`src/rtl/mac4_accum_if.sv`:
```
// Operand/result handshake bundle for mac4_accum. The producer/consumer side
// drives master; the accumulator itself sits on slave.
interface mac4_accum_if;
    logic        clr;
    logic        in_valid;
    logic        in_ready;
    logic [3:0]  in_a;
    logic [3:0]  in_b;
    logic        out_valid;
    logic        out_ready;
    logic [11:0] out_sum;

    modport master (
        output clr, in_valid, in_a, in_b, out_ready,
        input  in_ready, out_valid, out_sum
    );

    modport slave (
        input  clr, in_valid, in_a, in_b, out_ready,
        output in_ready, out_valid, out_sum
    );
endinterface

```
`src/rtl/mac4_accum.sv`:
```
// Sums N consecutive 4x4 unsigned products into a 12-bit total, with an
// operand register stage ahead of the multiplier and a held result port.

module mul4 (
    input  logic [3:0] a,
    input  logic [3:0] b,
    output logic [7:0] p
);
    logic [3:0][7:0] pp;
    logic [4:0][7:0] psum;

    assign psum[0] = 8'd0;

    // One shifted partial-product row per multiplier bit, rippled together.
    for (genvar i = 0; i < 4; i++) begin : g_row
        assign pp[i]     = b[i] ? (8'({4'b0, a}) << i) : 8'd0;
        assign psum[i+1] = psum[i] + pp[i];
    end

    assign p = psum[4];
endmodule

module mac4_accum #(
    parameter int N = 8
) (
    input logic        clk,
    input logic        rst,
    mac4_accum_if.slave bus
);
    typedef enum logic [1:0] {ACC, DRAIN, HOLD} state_t;

    state_t      state_q, state_d;
    logic [3:0]  cnt_q, cnt_d;
    logic        s1_valid_q, s1_valid_d;
    logic        s1_last_q, s1_last_d;
    logic [3:0]  a_q, a_d;
    logic [3:0]  b_q, b_d;
    logic [11:0] acc_q, acc_d;
    logic        in_ready_q, in_ready_d;
    logic        out_valid_q, out_valid_d;
    logic [7:0]  prod;
    logic        accept;

    mul4 u_mul (.a(a_q), .b(b_q), .p(prod));

    assign accept = bus.in_valid && in_ready_q;

    always_comb begin
        state_d    = state_q;
        cnt_d      = cnt_q;
        s1_valid_d = 1'b0;
        s1_last_d  = 1'b0;
        a_d        = a_q;
        b_d        = b_q;
        acc_d      = s1_valid_q ? acc_q + {4'b0, prod} : acc_q;

        case (state_q)
            ACC: begin
                if (accept) begin
                    a_d        = bus.in_a;
                    b_d        = bus.in_b;
                    s1_valid_d = 1'b1;
                    if (cnt_q == 4'(N - 1)) begin
                        cnt_d     = 4'd0;
                        s1_last_d = 1'b1;
                        state_d   = DRAIN;
                    end else begin
                        cnt_d = cnt_q + 4'd1;
                    end
                end
            end
            // The final product is still in stage 1 here and always carries s1_last.
            DRAIN: if (s1_last_q) state_d = HOLD;
            HOLD: begin
                if (bus.out_ready) begin
                    state_d = ACC;
                    acc_d   = 12'd0;
                end
            end
            default: state_d = ACC;
        endcase

        if (bus.clr) begin
            state_d    = ACC;
            cnt_d      = 4'd0;
            s1_valid_d = 1'b0;
            s1_last_d  = 1'b0;
            acc_d      = 12'd0;
        end

        in_ready_d  = (state_d == ACC);
        out_valid_d = (state_d == HOLD);
    end

    always_ff @(posedge clk or posedge rst) begin
        if (rst) begin
            state_q     <= ACC;
            cnt_q       <= 4'd0;
            s1_valid_q  <= 1'b0;
            s1_last_q   <= 1'b0;
            a_q         <= 4'd0;
            b_q         <= 4'd0;
            acc_q       <= 12'd0;
            in_ready_q  <= 1'b1;
            out_valid_q <= 1'b0;
        end else begin
            state_q     <= state_d;
            cnt_q       <= cnt_d;
            s1_valid_q  <= s1_valid_d;
            s1_last_q   <= s1_last_d;
            a_q         <= a_d;
            b_q         <= b_d;
            acc_q       <= acc_d;
            in_ready_q  <= in_ready_d;
            out_valid_q <= out_valid_d;
        end
    end

    assign bus.in_ready  = in_ready_q;
    assign bus.out_valid = out_valid_q;
    assign bus.out_sum   = acc_q;
endmodule

```
`src/flat_wrapper.sv`:
```
// flat-port wrapper written by rule: the top's interface ports become plain ports
module mac4_accum_flat 
#(
    parameter int N = 8
)
  (clk, rst, bus_clr, bus_in_valid, bus_in_a, bus_in_b, bus_out_ready, bus_in_ready, bus_out_valid, bus_out_sum);
  mac4_accum_if bus_i ();
  input logic clk;
  input logic rst;
  input wire logic [$bits(bus_i.clr)-1:0] bus_clr;
  input wire logic [$bits(bus_i.in_valid)-1:0] bus_in_valid;
  input wire logic [$bits(bus_i.in_a)-1:0] bus_in_a;
  input wire logic [$bits(bus_i.in_b)-1:0] bus_in_b;
  input wire logic [$bits(bus_i.out_ready)-1:0] bus_out_ready;
  output wire logic [$bits(bus_i.in_ready)-1:0] bus_in_ready;
  output wire logic [$bits(bus_i.out_valid)-1:0] bus_out_valid;
  output wire logic [$bits(bus_i.out_sum)-1:0] bus_out_sum;
  assign bus_i.clr = bus_clr;
  assign bus_i.in_valid = bus_in_valid;
  assign bus_i.in_a = bus_in_a;
  assign bus_i.in_b = bus_in_b;
  assign bus_i.out_ready = bus_out_ready;
  assign bus_in_ready = bus_i.in_ready;
  assign bus_out_valid = bus_i.out_valid;
  assign bus_out_sum = bus_i.out_sum;
  mac4_accum #(.N(N)) u_core (.clk(clk), .rst(rst), .bus(bus_i));
endmodule
```
`config.mk`:
```
export PLATFORM = ihp-sg13g2
export DESIGN_NAME = mac4_accum_flat
export DESIGN_NICKNAME = d
export VERILOG_FILES = /design/src/rtl/mac4_accum_if.sv /design/src/rtl/mac4_accum.sv /design/src/flat_wrapper.sv
export SDC_FILE = /design/constraint.sdc
export NUM_CORES = 1
export LEC_CHECK = 0
export BUFFER_PORTS_ARGS = -buffer_cell sg13g2_buf_4
export CORE_MARGIN = 22
export CORE_UTILIZATION = 40
export CTS_BUF_LIST = sg13g2_buf_16
export CTS_CLUSTER_DIAMETER = 200
export DETAILED_ROUTE_END_ITERATION = 7
export GPL_TIMING_DRIVEN = 0
export PLACE_DENSITY = 0.61
export REMOVE_ABC_BUFFERS = 1
export SYNTH_ARGS = -nofsm -noshare
export SYNTH_HDL_FRONTEND = slang
export SYNTH_HIERARCHICAL = 1
export SYNTH_SLANG_ARGS = --single-unit
```
`constraint.sdc`:
```
create_clock -name clk -period 5.7 [get_ports clk]
set_input_delay 1.425 -clock clk [delete_from_list [all_inputs] [get_ports clk]]
set_output_delay 1.425 -clock clk [all_outputs]
set_load 0.02 [all_outputs]
```
==> reports/summary.txt, run 1 <==
YOSYS
----------------------------------------------------------------------------------------------------
Flip-flop and latch count after synthesis                                                         29
Distinct cell type count of the synthesized netlist                                               36
Mapped Avg Cell Area                                                                      14.4 sq um
Simple-gate area share of the yosys netlist                                                    27.7%
Portion of netlist area occupied by mux cells                                                  7.38%
Largest cells by area after synthesis                                                   sg13g2_dfrbpq_1 (36%), sg13g2_mux2_1 (6.9%), sg13g2_nor2_1 (5.3%)
Number of cells produced by synthesis                                                            274
Synth warn                                                                                         5
Xor/xnor cell area share of the yosys netlist                                                  7.70%
Post-synthesis sequential area ratio                                                           35.9%
Area fraction of the dominant cell type after synthesis                                        35.9%
Area leader, netlist                                                                    sg13g2_dfrbpq_1
Fraction of the mapped netlist area in compound gates                                          15.2%
Dominant combinational cell family by area after synthesis                              simple AND/OR/NAND/NOR gates
Mapped Area                                                                               3960 sq um

CRITICAL PATH
----------------------------------------------------------------------------------------------------
Start point of the critical path                                                        u_core/b_q[1]
Worst R2R Path Depth                                                                              15
Largest fanout on the critical path                                                                8
Kind of launch point of the worst setup path                                                    flop
Kind of critical path                                                                   flop to flop
Critical path data required time                                                             5.74 ns
Type of destination of the critical path                                                        flop
R2R Path End                                                                            u_core/bus.out_sum[9]
Arrival time at the worst endpoint                                                           2.67 ns
Minimum setup slack among reg-to-reg paths                                                   3.07 ns
Launching point of the worst reg2reg path                                               u_core/b_q[1]

CLOCKING
----------------------------------------------------------------------------------------------------
Total number of H-tree levels                                                                      3
Total CTS buffers                                                                                  9
Post-CTS setup buffer count                                                                        0
Clock insertion delay at the later pin of the skew report                                    0.16 ns
Clock tree from TritonCTS                                                                      built
Post-CTS Hold Fix Bufs                                                                             0
Post-CTS Resized                                                                                   0
Clock-pin slew reported for the worst setup and hold paths after clock tree synthesis        0.02 ns
# clock sinks                                                                                     29
CTS Root Cell                                                                           sg13g2_buf_16
Largest buffer count on any clock path                                                             2

POWER AND IR DROP
----------------------------------------------------------------------------------------------------
Static power due to leakage                                                                   340 nW
PwrDens                                                                                  165 nW/um^2
Worst-case vdd ir drop                                                                       1500 uV
Power consumption                                                                           0.783 mW

MIN PATH
----------------------------------------------------------------------------------------------------
Hold Path Class                                                                         flop to flop
Worst hold stages                                                                                  2
Endpoint, Worst Hold                                                                    u_core/bus.out_valid
Start point of the worst min-delay path                                                 u_core/s1_last_q

GLOBAL ROUTE
----------------------------------------------------------------------------------------------------
Final global-route overflow total                                                                  0
Number of antenna violations at the first check in global routing                                  0
Global-route wire length before repair                                                     11,600 um
Pin count of the biggest net entering global routing                                               9
Via count of the first global-routing pass                                                     1,988
Aggregate global-route resource usage                                                          5.05%

FLOORPLAN
----------------------------------------------------------------------------------------------------
Effective utilization at floorplan                                                             40.5%
DIE WIDTH                                                                                     143 um
Placement Rows                                                                                    26
I/O pin count                                                                                     27
Tapcells                                                                                           0
Core Footprint                                                                            9770 sq um
Vertical die dimension                                                                        143 um
Die Footprint                                                                           20,600 sq um

DETAILED ROUTING
----------------------------------------------------------------------------------------------------
Number of DRC markers in iteration 0                                                              90
Number of vias per cell after detailed routing                                                  6.22
Aggregate routed wire length                                                                 7370 um
Remaining design rule violation count                                                              0
Vias                                                                                           2,004
Routed length per instance                                                                   22.9 um
Drt pass-1 iters                                                                                   4
Count of nets left with antenna violations after detail routing                                    0

PLACED DESIGN
----------------------------------------------------------------------------------------------------
Hpwl dp                                                                                      5740 um
RePlAce Congestion                                                                             0.482
# port buffers                                                                                    26

OUTCOME
----------------------------------------------------------------------------------------------------
Run status                                                                              finished, final reports clean

STA
----------------------------------------------------------------------------------------------------
Max-slew headroom at the worst pin                                                             86.7%
Final clock period utilization by the worst path                                               46.1%
Number of pins with negative max-slew slack in the final report                                    0
Time the worst path needs with I/O delays and setup                                          2.63 ns
Least-Margin Pin Slew                                                                       0.333 ns
Fmax                                                                                       0.381 GHz
Post-Route Skew                                                                           0.00298 ns
Count of endpoints failing setup in the final report                                               0
Number of max-fanout violations in the final report                                                0
Unrepaired setup endpoints after global routing                                                   no
Final hold violation count                                                                         0
Setup TNS after final layout                                                                    0 ns

FLOW RUN
----------------------------------------------------------------------------------------------------
Max-cap check violation count                                                                      0

FINAL LAYOUT
----------------------------------------------------------------------------------------------------
Total Nets Final                                                                                 334
Layout overhead on the synthesized area                                                        20.0%
Fraction of layout instances using a drive strength above 1                                    13.7%
Number of antenna cells inserted                                                                   0
Leading cell types in the layout, fill and taps excluded                                sg13g2_nor2_1 (29), sg13g2_dfrbpq_1 (29), sg13g2_nand2_1 (28)

## cell families (layout without fill, tap and decap cells)
family,count (synthesis),count (layout)
xor gates and xnor gates,21,21
AOI/OAI and AO/OA,58,58
DFF,29,29
muxes,16,16
and+or+nand+nor,124,124
buffers and inverters,26,74
## power by group
group          internal [mW]  switching (mW)
clock network          0.230          0.0813
registers              0.295          0.0145
logic                 0.0700          0.0907
## sequential cells by signal, summed over array words and instances, names as in the netlist
signal	flops
u_core/state_q	1
u_core/bus.in_ready	1
u_core/bus.out_valid	1
u_core/s1_valid_q	1
u_core/s1_last_q	1
u_core/cnt_q	4
u_core/b_q	4
u_core/bus.out_sum	12
u_core/a_q	4
## area by class of cell
class / instances / area [sq um]
clock inverter: 3 / 16.3
clock buffer: 9 / 408
inverter: 17 / 92.5
sequential: 29 / 1420
timing repair buffer: 45 / 515
multi-input combinational: 219 / 2300
fill: 594 / 5020
## through the flow
step / util [%] / hold WS (ns) / std cells / setup WS (ns) / instance area (sq um)
2_1_floorplan: - / 0.280 / 265 / 3.30 / 3810
3_3_place_gp: 42.9 / 0.290 / 291 / 3.02 / 4190
3_5_place_dp: 44.3 / 0.292 / 310 / 3.08 / 4330
4_1_cts: 48.6 / 0.298 / 322 / 3.06 / 4750
5_1_grt: 48.6 / 0.305 / 322 / 2.80 / 4750
6_report: 48.6 / 0.296 / 322 / 3.07 / 4750
## cell usage after synthesis
cell,number
sg13g2_a21o_1,8
sg13g2_a21oi_1,21
sg13g2_a21oi_2,2
sg13g2_a221oi_1,4
sg13g2_a22oi_1,8
sg13g2_and2_1,8
sg13g2_and2_2,1
sg13g2_and3_1,2
sg13g2_and4_1,3
sg13g2_buf_1,2
sg13g2_buf_16,1
sg13g2_buf_2,3
sg13g2_buf_4,1
sg13g2_buf_8,2
sg13g2_dfrbpq_1,29
sg13g2_inv_1,17
sg13g2_mux2_1,15
sg13g2_mux2_2,1
sg13g2_nand2_1,28
sg13g2_nand2_2,2
sg13g2_nand2b_1,11
sg13g2_nand3_1,11
sg13g2_nand4_1,5
sg13g2_nor2_1,29
sg13g2_nor2_2,1
sg13g2_nor2b_1,6
sg13g2_nor3_1,8
sg13g2_nor4_1,1
sg13g2_nor4_2,1
sg13g2_o21ai_1,15
sg13g2_or2_1,2
sg13g2_or2_2,1
sg13g2_or3_1,1
sg13g2_or4_1,3
sg13g2_xnor2_1,11
sg13g2_xor2_1,10
## critical path: stages (launching register included)
cell	delay, ns
sg13g2_dfrbpq_1	0.19
sg13g2_buf_1	0.17
sg13g2_and2_2	0.17
sg13g2_xnor2_1	0.10
sg13g2_xor2_1	0.16
sg13g2_buf_1	0.20
sg13g2_a21o_1	0.17
sg13g2_a21oi_1	0.04
sg13g2_o21ai_1	0.16
sg13g2_xnor2_1	0.32
sg13g2_nor2_1	0.10
sg13g2_nor3_1	0.15
sg13g2_a21o_1	0.12
sg13g2_a22oi_1	0.13
sg13g2_a21oi_1	0.15
sg13g2_mux2_1	0.18
## per-layer routing
metal	track usage, %	routed length [um]
Metal4	0	195
Metal3	8.08	3300
Metal5	0	0
Metal2	12.7	3880
## how the worst max path moves through the flow
stage / to / slack, ns / cells past startpoint
floorplan: u_core/state_q[0] / 3.30 / 5
global placement: u_core/bus.in_ready / 3.02 / 6
detailed placement: u_core/bus.out_sum[9] / 3.08 / 15
CTS: u_core/bus.out_sum[9] / 3.06 / 15
global route: u_core/bus.out_sum[9] / 2.80 / 15
finish: u_core/bus.out_sum[9] / 3.07 / 15
(Power assumes the default switching activity.)
==> run 2: changes to the inputs <==
PLACE_DENSITY = 0.64   (was 0.61)
clock period = 2.2 ns   (was 5.7 ns; I/O delays follow)
==> run 2 against run 1 <==
Compared with the run above: the run now ends with setup timing unresolved; setup slack got worse by 3.1 ns; via count rose by 8.2%; clock skew rose by 0.00051 ns; sequential power rose to 2.6 times the previous value; clock power rose to 2.6 times the previous value; final cell count rose by 10%; non-clock buffer count rose by 33; highest routed layer unchanged; global-route usage rose by 0.53 points; combinational power rose to 3.2 times the previous value.
==> reports/summary.txt, run 2 (synthesis gave the netlist of run 1 again) <==
CLOCKING
----------------------------------------------------------------------------------------------------
Total CTS buffers                                                                                  9   unchanged
Post-CTS Hold Fix Bufs                                                                             0   unchanged
CTS Root Cell                                                                           sg13g2_buf_16   unchanged
Clock tree from TritonCTS                                                                      built   unchanged
Clock-pin slew reported for the worst setup and hold paths after clock tree synthesis        0.02 ns   about the same
Largest buffer count on any clock path                                                             2   unchanged
Total number of H-tree levels                                                                      3   unchanged
Clock insertion delay at the later pin of the skew report                                    0.16 ns   about the same
# clock sinks                                                                                     29   unchanged

CRITICAL PATH
----------------------------------------------------------------------------------------------------
Worst path depth                                                                                  15   unchanged
Largest fanout on the critical path                                                                8   unchanged
Most used cell along the critical path                                                  sg13g2_xnor2_1
Launching point of the worst reg2reg path                                               u_core/b_q[2]   was u_core/b_q[1]
Family of cells with the greatest summed delay on the critical path                     XOR/XNOR gates   was compound AO/OA/AOI/OAI gates
Kind of launch point of the worst setup path                                                    flop   unchanged
CP endpoint                                                                             u_core/bus.out_sum[6]   was u_core/bus.out_sum[9]
R2R Path End                                                                            u_core/bus.out_sum[6]   was u_core/bus.out_sum[9]
Delay contributed by the slowest stage of the critical path                                  0.23 ns   was 0.32 ns
Critical path data required time                                                             2.24 ns   was 5.74 ns
Start point of the critical path                                                        u_core/b_q[2]   was u_core/b_q[1]
Type of destination of the critical path                                                        flop   unchanged
Worst R2R Path Depth                                                                              15   unchanged
Cell type of the slowest stage on the worst timing path                                 sg13g2_xnor2_1   unchanged
Sequence of cells on the critical path                                                  buf_2, nand2_2, xnor2_1, xnor2_1, inv_2, xnor2_1, buf_1, xor2_1, buf_1, inv_2, a221oi_1, a221oi_1, or4_1, nand4_1, mux2_1   was buf_1, and2_2, xnor2_1, xor2_1, buf_1, a21o_1, a21oi_1, o21ai_1, xnor2_1, nor2_1, nor3_1, a21o_1, a22oi_1, a21oi_1, mux2_1
Arrival time at the worst endpoint                                                           2.27 ns   was 2.67 ns
Minimum setup slack among reg-to-reg paths                                                  -0.03 ns   was 3.07 ns
Buf/Inv on CP                                                                                      5   was 2
Kind of critical path                                                                   flop to flop   unchanged

DETAILED ROUTING
----------------------------------------------------------------------------------------------------
Number of vias per cell after detailed routing                                                  6.11   was 6.22
Drt pass-1 iters                                                                                   4   unchanged
Remaining design rule violation count                                                              0   unchanged
Count of nets left with antenna violations after detail routing                                    0   unchanged
Aggregate routed wire length                                                                 8060 um   was 7370 um
Routed length per instance                                                                   22.7 um   was 22.9 um
Number of DRC markers in iteration 0                                                              99   was 90
Vias                                                                                           2,169   was 2,004

GLOBAL ROUTE
----------------------------------------------------------------------------------------------------
Aggregate global-route resource usage                                                          5.58%   was 5.05%
Number of antenna violations at the first check in global routing                                  0   unchanged
Via count of the first global-routing pass                                                     2,161   was 1,988
Pin count of the biggest net entering global routing                                               9   unchanged
Global-route wire length before repair                                                     12,600 um   was 11,600 um
Final global-route overflow total                                                                  0   unchanged

FINAL LAYOUT
----------------------------------------------------------------------------------------------------
Leading cell types in the layout, fill and taps excluded                                sg13g2_buf_1 (39), sg13g2_nor2_1 (28), sg13g2_buf_4 (27)   was sg13g2_nor2_1 (29), sg13g2_dfrbpq_1 (29), sg13g2_nand2_1 (28)
Storage cell area                                                                         1430 sq um   was 1420 sq um
Max reg flops                                                                                     12   unchanged
Fill cell count                                                                                  566   was 594
Non-filler cells, final                                                                          355   was 322
Number of antenna cells inserted                                                                   0   unchanged
Most common cell after layout, fill and taps aside                                      sg13g2_buf_1
Total Nets Final                                                                                 367   was 334
Multi-input gate area in the final layout                                                 2370 sq um   was 2300 sq um
Layout overhead on the synthesized area                                                        29.9%   was 20.0%
Fraction of layout instances using a drive strength above 1                                    21.4%   was 13.7%

STA
----------------------------------------------------------------------------------------------------
Post-Route Skew                                                                           0.00348 ns   was 0.00298 ns
Number of pins with negative max-slew slack in the final report                                    0   unchanged
Count of endpoints failing setup in the final report                                               5   was 0
Final hold violation count                                                                         0   unchanged
Post-route setup slack                                                                    -0.0267 ns   was 3.07 ns
Max-slew headroom at the worst pin                                                             89.0%   was 86.7%
Final clock period utilization by the worst path                                                101%   was 46.1%
Time the worst path needs with I/O delays and setup                                          2.23 ns   was 2.63 ns
Least-Margin Pin Slew                                                                       0.277 ns   was 0.333 ns
Number of max-fanout violations in the final report                                                0   unchanged
Unrepaired setup endpoints after global routing                                                  yes   was no
Fmax                                                                                       0.449 GHz   was 0.381 GHz

PLACED DESIGN
----------------------------------------------------------------------------------------------------
Worst slack at placement                                                                   -0.449 ns   was 3.08 ns
Cell total after placement                                                                       311   was 310
Hpwl dp                                                                                      5660 um   was 5740 um
RePlAce Congestion                                                                             0.494   was 0.482
# port buffers                                                                                    26   unchanged

POWER AND IR DROP
----------------------------------------------------------------------------------------------------
Static power due to leakage                                                                   321 nW   was 340 nW
PwrDens                                                                                  413 nW/um^2   was 165 nW/um^2
Worst-case vdd ir drop                                                                       3630 uV   was 1500 uV

FLOORPLAN
----------------------------------------------------------------------------------------------------
Die Footprint                                                                           20,600 sq um   unchanged
DIE WIDTH                                                                                     143 um   unchanged
Effective utilization at floorplan                                                             40.5%   unchanged
Core Footprint                                                                            9770 sq um   unchanged
Placement Rows                                                                                    26   unchanged
Tapcells                                                                                           0   unchanged
I/O pin count                                                                                     27   unchanged
Vertical die dimension                                                                        143 um   unchanged

MIN PATH
----------------------------------------------------------------------------------------------------
Hold Path Class                                                                         flop to flop   unchanged

FLOW RUN
----------------------------------------------------------------------------------------------------
Max-cap check violation count                                                                      0   unchanged

OUTCOME
----------------------------------------------------------------------------------------------------
Violated checks                                                                         setup timing
Run status                                                                              complete, but fails checks   was finished, final reports clean

==> run 2: timing repair <==
action	in CTS	in global routing
setup buffers	18	14
endpoints found under the setup margin	7	7
pin swaps	8	20
gates resized for setup	16	19
==> run 2: per-layer routing <==
layer	wire, um	up-vias	track usage [%]
Metal4	229	0	0.140
Metal1	-	1135	-
Metal3	3620	53	9.22
Metal5	0	-	0
Metal2	4220	981	13.5
==> run 2: per-stage QoR <==
stage	setup TNS [ns]	total power [mW]	hold slack [ns]	utilization [%]	instance area (sq um)
global placement	-1.46	1.20	0.290	42.9	4190
detailed placement	-2.21	1.22	0.297	44.4	4330
CTS	0	2.07	0.304	50.8	4960
finish	-0.0681	2.12	0.301	52.7	5140
global route	-1.39	2.21	0.327	52.7	5140
floorplan	-0.0206	1.10	0.280	-	3810
==> run 2: how the worst min path moves through the flow <==
stage | to | start | depth (start not counted)
final | u_core/bus.out_valid | u_core/s1_last_q | 2
after global routing | u_core/bus.out_valid | u_core/s1_last_q | 2
after CTS | u_core/bus.out_valid | u_core/s1_last_q | 2
after detailed placement | u_core/bus.out_valid | u_core/s1_last_q | 2
after global placement | u_core/bus.out_valid | u_core/s1_last_q | 2
after floorplan | u_core/bus.out_valid | u_core/s1_last_q | 2
==> run 2: area by class of cell <==
| type | count | area share (%) |
|---|---|---|
| repair buffers | 78 | 16.1 |
| inverters | 17 | 1.87 |
| multi-input cells | 219 | 46.0 |
| flip-flops and latches | 29 | 27.8 |
| clock inverters | 3 | 0.318 |
| clock buffers | 9 | 7.94 |
==> run 2: where the power goes <==
group	internal [mW]	total, mW	switching [mW]
registers	0.768	0.808	0.0395
logic	0.238	0.513	0.275
clock network	0.596	0.803	0.207
==> run 2: worst reg2reg max path, stage delays in order (launching register included) <==
cell and delay [ns]:
sg13g2_dfrbpq_1 0.18, sg13g2_buf_2 0.12, sg13g2_nand2_2 0.11, sg13g2_xnor2_1 0.12, sg13g2_xnor2_1 0.23, sg13g2_inv_2 0.10, sg13g2_xnor2_1 0.15, sg13g2_buf_1 0.12
sg13g2_xor2_1 0.17, sg13g2_buf_1 0.12, sg13g2_inv_2 0.03, sg13g2_a221oi_1 0.15, sg13g2_a221oi_1 0.09, sg13g2_or4_1 0.19, sg13g2_nand4_1 0.06, sg13g2_mux2_1 0.16
==> run 3: changes to the inputs <==
CORE_UTILIZATION = 50   (was 40)
PLACE_DENSITY = 0.76   (was 0.64)
SKIP_CTS_REPAIR_TIMING = 1   (was not set)
==> run 3 against run 2 <==
Compared with the run above: the run still ends with setup timing unresolved; via count decreased by 2.1%; non-clock buffer count decreased by 4; clock-buffer cell count unchanged; clock skew about the same; final cell count decreased by 1.1%; critical path depth increased by 1; sequential power about the same; critical path type unchanged; largest power group unchanged.
==> reports/summary.txt, run 3 (synthesis gave the netlist of run 1 again) <==
POWER AND IR DROP
----------------------------------------------------------------------------------------------------
Worst-case vdd ir drop                                                                       4320 uV   was 3630 uV
Power consumption                                                                            2.12 mW   about the same
PwrDens                                                                                  413 nW/um^2   about the same
Static power due to leakage                                                                   202 nW   was 321 nW

MIN PATH
----------------------------------------------------------------------------------------------------
Start point of the worst min-delay path                                                 u_core/s1_last_q   unchanged
Worst hold stages                                                                                  2   unchanged
Hold Path Class                                                                         flop to flop   unchanged
Endpoint, Worst Hold                                                                    u_core/bus.out_valid   unchanged

GLOBAL ROUTE
----------------------------------------------------------------------------------------------------
Aggregate global-route resource usage                                                          5.59%   was 5.58%
Pin count of the biggest net entering global routing                                               9   unchanged
Via count of the first global-routing pass                                                     1,941   was 2,161
Final global-route overflow total                                                                  0   unchanged
Global-route wire length before repair                                                     11,300 um   was 12,600 um
Number of antenna violations at the first check in global routing                                  0   unchanged

STA
----------------------------------------------------------------------------------------------------
Time the worst path needs with I/O delays and setup                                          2.26 ns   was 2.23 ns
Final clock period utilization by the worst path                                                103%   was 101%
Min Hold Slack                                                                              0.310 ns   was 0.301 ns
Final hold violation count                                                                         0   unchanged
Fmax                                                                                       0.442 GHz   was 0.449 GHz
Count of endpoints failing setup in the final report                                               5   unchanged
Least-Margin Pin Slew                                                                       0.274 ns   was 0.277 ns
Post-route setup slack                                                                    -0.0642 ns   was -0.0267 ns
Number of max-fanout violations in the final report                                                0   unchanged
Unrepaired setup endpoints after global routing                                                  yes   unchanged
Max-slew headroom at the worst pin                                                             89.1%   was 89.0%
Number of pins with negative max-slew slack in the final report                                    0   unchanged
Post-Route Skew                                                                           0.00390 ns   was 0.00348 ns

FLOORPLAN
----------------------------------------------------------------------------------------------------
I/O pin count                                                                                     27   unchanged
Tapcells                                                                                           0   unchanged
Vertical die dimension                                                                        133 um   was 143 um
Die Footprint                                                                           17,700 sq um   was 20,600 sq um
Effective utilization at floorplan                                                             51.3%   was 40.5%
DIE WIDTH                                                                                     133 um   was 143 um
Placement Rows                                                                                    23   was 26
Core Footprint                                                                            7720 sq um   was 9770 sq um

CRITICAL PATH
----------------------------------------------------------------------------------------------------
Worst R2R Path Depth                                                                              16   was 15
Kind of critical path                                                                   flop to flop   unchanged
Minimum setup slack among reg-to-reg paths                                                  -0.06 ns   was -0.03 ns
Arrival time at the worst endpoint                                                           2.31 ns   was 2.27 ns
Kind of launch point of the worst setup path                                                    flop   unchanged
R2R Path End                                                                            u_core/bus.out_sum[9]   was u_core/bus.out_sum[6]
Critical path data required time                                                             2.24 ns   about the same
Launching point of the worst reg2reg path                                               u_core/a_q[2]   was u_core/b_q[2]
Type of destination of the critical path                                                        flop   unchanged
Largest fanout on the critical path                                                                7   was 8

FINAL LAYOUT
----------------------------------------------------------------------------------------------------
Total Nets Final                                                                                 363   was 367
Fraction of layout instances using a drive strength above 1                                    21.4%   about the same
Most common cell after layout, fill and taps aside                                      sg13g2_buf_1   unchanged
Final std cell area, no fill                                                              5130 sq um   was 5140 sq um
Number of antenna cells inserted                                                                   0   unchanged
Non-filler cells, final                                                                          351   was 355
Leading cell types in the layout, fill and taps excluded                                sg13g2_buf_1 (38), sg13g2_buf_4 (29), sg13g2_nor2_1 (27)   was sg13g2_buf_1 (39), sg13g2_nor2_1 (28), sg13g2_buf_4 (27)
Max reg flops                                                                                     12   unchanged
Layout overhead on the synthesized area                                                        29.6%   was 29.9%

OUTCOME
----------------------------------------------------------------------------------------------------
Violated checks                                                                         setup timing   unchanged
Run status                                                                              complete, but fails checks   unchanged

CLOCKING
----------------------------------------------------------------------------------------------------
Clock insertion delay at the later pin of the skew report                                    0.16 ns   about the same
Clock tree from TritonCTS                                                                      built   unchanged
Total number of H-tree levels                                                                      3   unchanged
# clock sinks                                                                                     29   unchanged
Largest buffer count on any clock path                                                             2   unchanged
Clock-pin slew reported for the worst setup and hold paths after clock tree synthesis        0.02 ns   about the same
Total CTS buffers                                                                                  9   unchanged
CTS Root Cell                                                                           sg13g2_buf_16   unchanged

DETAILED ROUTING
----------------------------------------------------------------------------------------------------
Number of DRC markers in iteration 0                                                             126   was 99
Count of nets left with antenna violations after detail routing                                    0   unchanged
Number of vias per cell after detailed routing                                                  6.05   was 6.11
Vias                                                                                           2,124   was 2,169
Routed length per instance                                                                   21.8 um   was 22.7 um
Remaining design rule violation count                                                              0   unchanged
Drt pass-1 iters                                                                                   4   unchanged
Wire length on Metal4                                                                         264 um   was 229 um
Aggregate routed wire length                                                                 7650 um   was 8060 um
Wire length on Metal2                                                                        4170 um   was 4220 um
Metal3 Wirelength                                                                            3220 um   was 3620 um

PLACED DESIGN
----------------------------------------------------------------------------------------------------
Hpwl dp                                                                                      5400 um   was 5660 um
Cell total after placement                                                                       311   unchanged
# port buffers                                                                                    26   unchanged
RePlAce Congestion                                                                             0.501   was 0.494
Post-DP Area                                                                              4330 sq um   unchanged

FLOW RUN
----------------------------------------------------------------------------------------------------
Max-cap check violation count                                                                      0   unchanged

-- run 3: area by class of cell --
| cell class | count | area (sq um) |
|---|---|---|
| Multi-Input combinational cell | 219 | 2380 |
| Fill cell | 381 | 2590 |
| Sequential cell | 29 | 1430 |
| Clock inverter | 3 | 16.3 |
| Timing Repair Buffer | 74 | 804 |
| Inverter | 17 | 94.3 |
| Clock buffer | 9 | 408 |
-- run 3: routing by layer --
| metal | vias up | part of all wire [%] | GRT usage (%) |
|---|---|---|---|
| Metal5 | - | 0 | 0 |
| Metal4 | 0 | 3.5 | 0 |
| Metal3 | 62 | 42 | 9.12 |
| Metal2 | 938 | 55 | 13.8 |
| Metal1 | 1124 | - | - |
-- run 3: how the worst max path moves through the flow --
stage                        from                     to  cells past startpoint
floorplan           u_core/a_q[2]  u_core/bus.out_sum[9]                     13
global placement    u_core/a_q[2]  u_core/bus.out_sum[9]                     13
detailed placement  u_core/a_q[2]  u_core/bus.out_sum[9]                     15
CTS                 u_core/a_q[2]  u_core/bus.out_sum[9]                     15
global route        u_core/a_q[2]  u_core/bus.out_sum[9]                     16
finish              u_core/a_q[2]  u_core/bus.out_sum[9]                     16
-- run 3: critical path, stage by stage (launching register included) --
cell and delay (ns):
sg13g2_dfrbpq_2 0.19, sg13g2_buf_8 0.08, sg13g2_and2_2 0.11, sg13g2_xnor2_1 0.09
sg13g2_xor2_1 0.16, sg13g2_buf_4 0.15, sg13g2_a21o_1 0.13, sg13g2_a21oi_2 0.04
sg13g2_o21ai_1 0.18, sg13g2_xnor2_1 0.14, sg13g2_buf_2 0.13, sg13g2_xor2_1 0.11
sg13g2_nand2b_1 0.12, sg13g2_nor2b_1 0.08, sg13g2_a22oi_1 0.16, sg13g2_a21oi_2 0.11
sg13g2_mux2_1 0.17
-- run 3: power by group --
group / internal (mW) / switching, mW
sequential: 0.768 / 0.0412
clock: 0.596 / 0.206
combinational: 0.236 / 0.268
total: 1.60 / 0.516
-- run 3: through the flow --
step | setup TNS (ns) | setup WS (ns) | util [%]
detailed placement | -2.07 | -0.431 | 56.1
finish | -0.199 | -0.0642 | 66.4
floorplan | -0.0206 | -0.0206 | -
global placement | -1.66 | -0.370 | 54.2
global route | -1.15 | -0.243 | 66.4
CTS | -2.12 | -0.432 | 61.6
